### config.mk
export PLATFORM = asap7
export DESIGN_NAME = mpmc11_app_rd_data_collect
export DESIGN_NICKNAME = d
export VERILOG_FILES = /design/src/rtl/mpmc11_app_rd_data_collect.sv
export SDC_FILE = /design/constraint.sdc
export NUM_CORES = 2
export LEC_CHECK = 0
export ABC_AREA = 1
export ABC_CLOCK_PERIOD_IN_PS = 7090
export BUFFER_PORTS_ARGS = -buffer_cell BUFx2_ASAP7_75t_R
export CORE_ASPECT_RATIO = 0.5
export CORE_MARGIN = 1
export CORE_UTILIZATION = 61
export CORNER = WC
export CTS_CLUSTER_SIZE = 24
export DETAILED_ROUTE_END_ITERATION = 10
export GPL_TIMING_DRIVEN = 1
export HOLD_SLACK_MARGIN = 8.0
export PLACE_DENSITY = 0.92
export SLEW_MARGIN = 20
export SYNTH_ARGS = -nofsm -noshare
export SYNTH_HDL_FRONTEND = slang
export SYNTH_SLANG_ARGS = --single-unit
export TNS_END_PERCENT = 1
### constraint.sdc
# times in ps, capacitances in fF
create_clock -name clk -period 7090 [get_ports clk]
set_input_delay 354.5 -clock clk [delete_from_list [all_inputs] [get_ports clk]]
set_output_delay 354.5 -clock clk [all_outputs]
set_load 10 [all_outputs]
### src/rtl/mpmc11_app_rd_data_collect.sv
// Collects DDR app read beats into lines using the burst length queued per read
// command, and hands completed lines plus tags to the port over valid/ready.
module mpmc11_app_rd_data_collect #(
  parameter int DW        = 128,
  parameter int MAX_BEATS = 4,
  parameter int TAGW      = 8,
  parameter int QDEPTH    = 4
) (
  input  logic                    clk,
  input  logic                    rst,
  input  logic                    cmd_accept,
  input  logic [TAGW-1:0]         cmd_tag,
  input  logic [5:0]              cmd_burst_len,
  input  logic                    rd_data_valid,
  input  logic                    rd_data_end,
  input  logic [DW-1:0]           rd_data,
  output logic                    line_valid,
  input  logic                    line_ready,
  output logic [DW*MAX_BEATS-1:0] line_data,
  output logic [TAGW-1:0]         line_tag,
  output logic                    q_full,
  output logic                    busy,
  output logic                    err_orphan,
  output logic                    err_end,
  output logic                    err_ovf,
  output logic                    err_qovf
);

  localparam int         BW     = (MAX_BEATS > 1) ? $clog2(MAX_BEATS) : 1;
  localparam int         QAW    = (QDEPTH > 1) ? $clog2(QDEPTH) : 1;
  localparam logic [5:0] MAXIDX = 6'(MAX_BEATS - 1);

  typedef enum logic {IDLE, COLLECT} state_t;

  logic [TAGW-1:0] r_q_tag  [QDEPTH];
  logic [BW-1:0]   r_q_blen [QDEPTH];
  logic [QAW-1:0]  r_q_wp, r_q_rp;
  logic [QAW:0]    r_q_cnt;

  state_t          r_state, w_state_nxt;
  logic [BW-1:0]   r_burst_cnt, w_cnt_nxt;
  logic [DW-1:0]   r_asm [MAX_BEATS];
  logic [DW*MAX_BEATS-1:0] w_line;

  logic [DW*MAX_BEATS-1:0] r_ob_data [2];
  logic [TAGW-1:0]         r_ob_tag  [2];
  logic                    r_ob_wp, r_ob_rp;
  logic [1:0]              r_ob_cnt;

  logic            w_q_empty, w_q_full, w_beat, w_last, w_push, w_pop;
  logic            w_xfer, w_ob_push, w_ob_full;
  logic [BW-1:0]   w_blen, w_head_blen;
  logic [TAGW-1:0] w_head_tag;

  assign w_q_empty   = (r_q_cnt == '0);
  assign w_q_full    = (r_q_cnt == (QAW+1)'(QDEPTH));
  assign w_head_blen = r_q_blen[r_q_rp];
  assign w_head_tag  = r_q_tag[r_q_rp];
  assign w_beat      = rd_data_valid && !w_q_empty;
  assign w_last      = w_beat && (r_burst_cnt == w_head_blen);
  assign w_pop       = w_last;
  // A pop in the same cycle frees the slot, so a push at full is still legal then.
  assign w_push      = cmd_accept && (!w_q_full || w_pop);
  assign w_blen      = (cmd_burst_len > MAXIDX) ? BW'(MAXIDX) : BW'(cmd_burst_len);

  assign w_ob_full   = (r_ob_cnt == 2'd2);
  assign w_xfer      = line_valid && line_ready;
  assign w_ob_push   = w_last && (!w_ob_full || w_xfer);

  assign line_valid  = (r_ob_cnt != 2'd0);
  assign line_data   = r_ob_data[r_ob_rp];
  assign line_tag    = r_ob_tag[r_ob_rp];
  assign q_full      = w_q_full;
  assign busy        = !w_q_empty || (r_state == COLLECT) || line_valid;

  always_ff @(posedge clk) begin
    if (w_push) begin
      r_q_tag[r_q_wp]  <= cmd_tag;
      r_q_blen[r_q_wp] <= w_blen;
    end
  end

  always_ff @(posedge clk or posedge rst) begin
    if (rst) begin
      r_q_wp  <= '0;
      r_q_rp  <= '0;
      r_q_cnt <= '0;
    end else begin
      if (w_push) r_q_wp <= r_q_wp + 1'b1;
      if (w_pop)  r_q_rp <= r_q_rp + 1'b1;
      case ({w_push, w_pop})
        2'b10:   r_q_cnt <= r_q_cnt + 1'b1;
        2'b01:   r_q_cnt <= r_q_cnt - 1'b1;
        default: r_q_cnt <= r_q_cnt;
      endcase
    end
  end

  always_ff @(posedge clk or posedge rst) begin
    if (rst) begin
      r_state     <= IDLE;
      r_burst_cnt <= '0;
    end else begin
      r_state     <= w_state_nxt;
      r_burst_cnt <= w_cnt_nxt;
    end
  end

  always_comb begin
    w_state_nxt = r_state;
    w_cnt_nxt   = r_burst_cnt;
    if (w_beat) begin
      if (w_last) begin
        w_state_nxt = IDLE;
        w_cnt_nxt   = '0;
      end else begin
        w_state_nxt = COLLECT;
        w_cnt_nxt   = r_burst_cnt + 1'b1;
      end
    end
  end

  // The first beat of a line zeroes the higher slots so short reads pad with 0.
  always_comb begin
    w_line = '0;
    for (int i = 0; i < MAX_BEATS; i++) begin
      if (BW'(i) == r_burst_cnt)
        w_line[i*DW +: DW] = rd_data;
      else if (r_burst_cnt == '0)
        w_line[i*DW +: DW] = '0;
      else
        w_line[i*DW +: DW] = r_asm[i];
    end
  end

  always_ff @(posedge clk) begin
    if (w_beat) begin
      for (int i = 0; i < MAX_BEATS; i++)
        r_asm[i] <= w_line[i*DW +: DW];
    end
  end

  always_ff @(posedge clk or posedge rst) begin
    if (rst) begin
      for (int i = 0; i < 2; i++) begin
        r_ob_data[i] <= '0;
        r_ob_tag[i]  <= '0;
      end
      r_ob_wp  <= 1'b0;
      r_ob_rp  <= 1'b0;
      r_ob_cnt <= 2'd0;
    end else begin
      if (w_ob_push) begin
        r_ob_data[r_ob_wp] <= w_line;
        r_ob_tag[r_ob_wp]  <= w_head_tag;
        r_ob_wp            <= ~r_ob_wp;
      end
      if (w_xfer) r_ob_rp <= ~r_ob_rp;
      case ({w_ob_push, w_xfer})
        2'b10:   r_ob_cnt <= r_ob_cnt + 1'b1;
        2'b01:   r_ob_cnt <= r_ob_cnt - 1'b1;
        default: r_ob_cnt <= r_ob_cnt;
      endcase
    end
  end

  always_ff @(posedge clk or posedge rst) begin
    if (rst) begin
      err_orphan <= 1'b0;
      err_end    <= 1'b0;
      err_ovf    <= 1'b0;
      err_qovf   <= 1'b0;
    end else begin
      if (rd_data_valid && w_q_empty)                              err_orphan <= 1'b1;
      if (w_beat && (rd_data_end != (r_burst_cnt == w_head_blen))) err_end    <= 1'b1;
      if (w_last && w_ob_full && !w_xfer)                          err_ovf    <= 1'b1;
      if (cmd_accept && w_q_full && !w_pop)                        err_qovf   <= 1'b1;
    end
  end

endmodule

# == Word-level counts from Yosys, hierarchy flattened ==
# Memory sizes are Yosys's and may differ from the RTL's.
# Cells that the tools add are included.
# classes
n_div,0
addsub,7
n_bitwise,4
mux,28
reduce_logical,26
n_shift,0
n_mul,0
n_eq_ne,11
magnitude_cmp,4
# ops
op,count
512-bit 2-to-1 mux,4
1024-bit bitwise mux,1
128-bit 2-to-1 mux,7
512-bit demux with 1-bit select,1
8-bit 2-to-1 mux,4
16-bit bitwise mux,1
1-bit logical AND,12
2-bit by 1-bit adder with 2-bit output (second input constant),4
8-bit demux with 1-bit select,1
2-bit equality test (second input constant),3
6-bit by 2-bit > comparator with 1-bit output (second input constant),1
3-bit one-hot mux with 2 select lines,1
2-bit nonzero test,3
1-bit logical NOT,5
1-bit 2-to-1 mux,5
2-bit by 1-bit equality test with 1-bit output (second input constant),2
2-bit equality test (first input constant),2
2-bit greater-or-equal comparator (second input constant),2
1-bit logical OR,4
2-bit 2-to-1 mux,2
1-bit NOT with 2-bit output,2
2-bit one-hot mux with 2 select lines,1
3-bit by 1-bit adder with 3-bit output (second input constant),1
3-bit equality test (second input constant),1
9 further kinds,10
# word_totals
latchBits,0
word_cells,99
register_bits,1058
output_inout_bits,527
ramBits,552
rom_bits,0
mem_count,3
# mem_list
name,words,word_bits,rd,rd_clocked_by_memory_dff,write_ports,line,text
r_asm,4,128,4,0,4,42,logic [DW-1:0] r_asm [MAX_BEATS];
r_q_tag,4,8,1,0,1,35,logic [TAGW-1:0] r_q_tag [QDEPTH];
r_q_blen,4,2,1,0,1,36,logic [BW-1:0] r_q_blen [QDEPTH];

# == Depth between registers and ports, before layout ==
# logic_depth
word_depth,8
depth_mapped,14
mapped_depth_nobuf,12

# == Least setup slack after synthesis ==
# Ideal clock, no wire load.
# synth_path
path_kind,reg2out
start,register r_ob_rp
end,output port line_data[419]
slack_ps,6385.6
arrival_ps,349.9
path_buffers,4
t_required_ps,6735.5
path_stages_with_launch,6
path_cell_list,DFFASRHQNx1 BUFx2 BUFx2 BUFx2 BUFx2 AO21x1
# synth_via
elab_chain_len,4
# synth_lines
element,line,text
"start, declared",47,"logic r_ob_wp, r_ob_rp;"
"start signal, assigned",158,if (w_xfer) r_ob_rp <= ~r_ob_rp;
1-bit NOT with 2-bit output (implied by the code),71,assign line_data = r_ob_data[r_ob_rp];
512-bit 2-to-1 mux (implied by the code) (3 in a row),71,
"end, declared",19,"output logic [DW*MAX_BEATS-1:0] line_data,"
# Every way passes these cells. The select of a mux whose other input is x is not followed.

# == Worst setup path in the final report ==
# layout_path
start,register r_ob_rp
end,output port line_data[321]
# The elaborated chain is that of the path after synthesis.

==> results_dict.tcl <==
set metrics [dict create \
    timing_max_transition_violations_final 0 \
    synth.top_cell.area_share_pct 35.6 \
    worst_ep_required_time_ps 6736 \
    cts_max_level 3 \
    final_nets 9687 \
    total_power_density_per_cell_area_nw_per_um2 1050 \
    commonest_register_cell_after_synthesis "DFFASRHQNx1_ASAP7_75t_R" \
    gr-usage-all-layers_pct 13.7 \
    fp.dieH_microns 32.4 \
    yosys_warnings 1 \
    detail_route.drc_violations 0 \
    critical_path.startpoint "r_ob_rp" \
    drt_first_pass_iters 6 \
    initialDrtViolationCount 1831 \
    root_buffer "BUFx16f_ASAP7_75t_R" \
    synth_seq_cells 1610 \
    clkTransAtPathRegs_ps 25 \
    die-width_microns 62.8 \
    detailed_place_hpwl_microns 16000 \
    endpoint_kind "output port" \
    dr_wl_m4_microns 2850 \
    synth_top_cell_by_area "DFFASRHQNx1_ASAP7_75t_R" \
    maxSlewHeadroom_pct 14.0 \
    fp.dieArea_sq_um 2040 \
    cap_violations 0 \
    ys_top_cells_by_area "DFFASRHQNx1_ASAP7_75t_R 36%, NOR2x1_ASAP7_75t_R 17%, DFFHQNx1_ASAP7_75t_R 14%, AO21x1_ASAP7_75t_R 14%, AO22x1_ASAP7_75t_R 4.5%" \
    hold_path_class "flop to flop" \
    m3WireLength_microns 12900 \
    critPathKind "flop to output port" \
    setup.reg_to_reg.worst_slack_ps 5629 \
    post_cts_hold_buffer_count 0 \
    io_buffer_count 674 \
    synthCells 8187 \
    cts_num_sinks 1610 \
    asyncSetResetFlopFracSynth_pct 65.7 \
    ir_worst_vdd_uv 652 \
    critPathLaunchType "flop" \
    grt_start_max_net_pins 95 \
    worst_skew_pair.late_latency_ps 140 \
    transition_time_of_the_tightest_slew_check_pin_ps 275 \
    critical_path.max_fanout 76 \
    layout-drive-gt1-share_pct 15.2 \
    floorplan.core_area_sq_um 1840 \
    clock_tree.buffer_depth 3 \
    finalSetupTns_ps 0 \
    route.layer.m2.wl_microns 7130 \
    ant_nets 0 \
    detailroute.via_count 76100 \
    outcome "finished clean" \
    cts_tree "done" \
    yosysMostFrequentCell "NOR2x1_ASAP7_75t_R" \
    synth-seq-area-share_pct 49.8 \
    synth.avg_cell_area_sq_um 0.138 \
    hold_viol 0 \
    initial_core_util_pct 61.4 \
    standby_leakage_power_nw 12200 \
    detail_route.vias_per_cell 7.66 \
    holdCritStartpoint "r_q_tag[1][4]" \
    cts_setup_buffers 0 \
    final_min_period_over_clock_period_pct 20.9 \
    fmaxAchievable_mhz 676 \
    grt_first_pass_wirelength_microns 36600 \
    synth_cell_types 31 \
    tritoncts.num_buffers 80 \
    antennaDiodeCount 0 \
    reg2reg_from "r_q_rp[1]" \
    routedWlPerCell_microns 2.40 \
    grt_remaining_overflow 0 \
    worst_ep_arrival_time_ps 1124 \
    floorplan.rows 112 \
    flow.area_growth_from_synthesis_pct 9.53 \
    synth_area_sq_um 1130 \
    ios 675 \
    drt-total-wl_microns 23900 \
    report.final.setup_viol 0 \
    post-route-min-period_ps 1479 \
    gp_congestion 0.571 \
    grt_pass1_vias 68600 \
    clock_skew_ps 17.4 \
    postCtsResizedCells 0 \
    yosys-top-cells-count "2219 x NOR2x1_ASAP7_75t_R, 1810 x AO21x1_ASAP7_75t_R, 1058 x DFFASRHQNx1_ASAP7_75t_R, 945 x INVx1_ASAP7_75t_R, 552 x DFFHQNx1_ASAP7_75t_R" \
    report.power.total_mw 1.29 \
    setup_repair_after_global_routing_missed_its_margin "no" \
]
## stage by stage
stage	cell area, sq um	hold slack [ps]	setup WS [ps]	cells	utilization, %
2_1_floorplan	1170	89.8	1506	9244	-
3_3_place_gp	1190	93.8	5617	9775	64.7
3_5_place_dp	1190	94.9	5601	9778	64.7
4_1_cts	1230	95.9	5648	9926	67.0
5_1_grt	1240	99.8	5576	9943	67.3
6_report	1240	96.2	5611	9943	67.3
## cell usage in the layout, fill, tap and decap left out, types with 2 or more instances in the layout
master,count
BUFx2_ASAP7_75t_R,728
DFFASRHQNx1_ASAP7_75t_R,1058
INVx8_ASAP7_75t_R,4
OAI21x1_ASAP7_75t_R,16
NAND2x2_ASAP7_75t_R,4
OR5x1_ASAP7_75t_R,2
INVx3_ASAP7_75t_R,7
NAND2x1_ASAP7_75t_R,57
INVx2_ASAP7_75t_R,2
AO22x1_ASAP7_75t_R,385
BUFx16f_ASAP7_75t_R,6
BUFx10_ASAP7_75t_R,3
OA21x2_ASAP7_75t_R,2
NOR2x1_ASAP7_75t_R,2219
OR3x1_ASAP7_75t_R,34
NAND3x1_ASAP7_75t_R,8
DFFHQNx1_ASAP7_75t_R,552
OR2x2_ASAP7_75t_R,3
BUFx3_ASAP7_75t_R,23
XOR2x2_ASAP7_75t_R,8
BUFx12_ASAP7_75t_R,2
INVx1_ASAP7_75t_R,943
AND2x4_ASAP7_75t_R,2
BUFx12f_ASAP7_75t_R,6
AND2x2_ASAP7_75t_R,5
AND3x4_ASAP7_75t_R,2
AO21x1_ASAP7_75t_R,1809
BUFx5_ASAP7_75t_R,61
AND3x1_ASAP7_75t_R,4
BUFx8_ASAP7_75t_R,3
AOI21x1_ASAP7_75t_R,3
BUFx24_ASAP7_75t_R,83
TIEHIx1_ASAP7_75t_R,1058
XNOR2x2_ASAP7_75t_R,2
BUFx6f_ASAP7_75t_R,16
AO21x2_ASAP7_75t_R,469
BUFx4f_ASAP7_75t_R,8
INVx4_ASAP7_75t_R,3
## power by group
| group | internal [mW] | switching [mW] | leakage (nW) |
|---|---|---|---|
| registers | 0.360 | 0.0757 | 3900 |
| logic | 0.246 | 0.428 | 7350 |
| clock network | 0.0996 | 0.0717 | 905 |
## layout make-up
type | count | area, sq um
fill | 8160 | 602
sequential | 1610 | 562
multi-input combinational | 5035 | 467
timing repair buffer | 806 | 66.6
tie | 1058 | 46.3
inverter | 948 | 41.7
clock buffer | 134 | 40.4
tap | 338 | 9.86
clock inverter | 14 | 1.91
## worst max-delay path: stages (launching register included)
cell and delay, ps:
DFFASRHQNx1_ASAP7_75t_R 94, BUFx5_ASAP7_75t_R 92, BUFx6f_ASAP7_75t_R 109, BUFx5_ASAP7_75t_R 132, BUFx5_ASAP7_75t_R 136, BUFx5_ASAP7_75t_R 123
NOR2x1_ASAP7_75t_R 52, AO21x1_ASAP7_75t_R 41, BUFx2_ASAP7_75t_R 56
## path summary, 6_finish.rpt
| kind | end | depth (start not counted) |
|---|---|---|
| worst max-delay path | line_data[321] | 8 |
| worst min-delay path | r_q_tag[1][4] | 2 |
| worst max register to register | r_ob_data[188] | 16 |
| worst min register to register | r_q_tag[1][4] | 2 |
| max in group asynchronous | r_ob_data[430] | 8 |
| min in group asynchronous | r_ob_data[334] | 2 |
## layer usage
layer | up-vias | share of wire [%] | track usage, %
M7 | - | 0.0042 | 0
M6 | 2 | 0.013 | 0.0150
M5 | 8 | 4.3 | 3.27
M4 | 867 | 12 | 2.06
M3 | 5934 | 54 | 31.1
M2 | 41500 | 30 | 30.1
M1 | 27900 | - | -
## logic make-up after synthesis
family / Yosys count / share of synthesized area, %
AOI/OAI and AO/OA: 2684 / 23.0
buffers and inverters: 1541 / 8.80
DFF: 1610 / 49.8
other: 1 / 0.00388
xor gates and xnor gates: 10 / 0.142
and+or+nand+nor: 2341 / 18.3
## state kept, by name (all words and copies together), names as in the netlist, 2 cells and up
signal and count:
r_burst_cnt 2, r_ob_tag 16, r_q_rp 2, r_q_tag 32, r_ob_cnt 2, r_asm 512, r_q_blen 8, r_q_cnt 3
r_ob_data 1024, r_q_wp 2
Power figures use the tool's default switching activity.
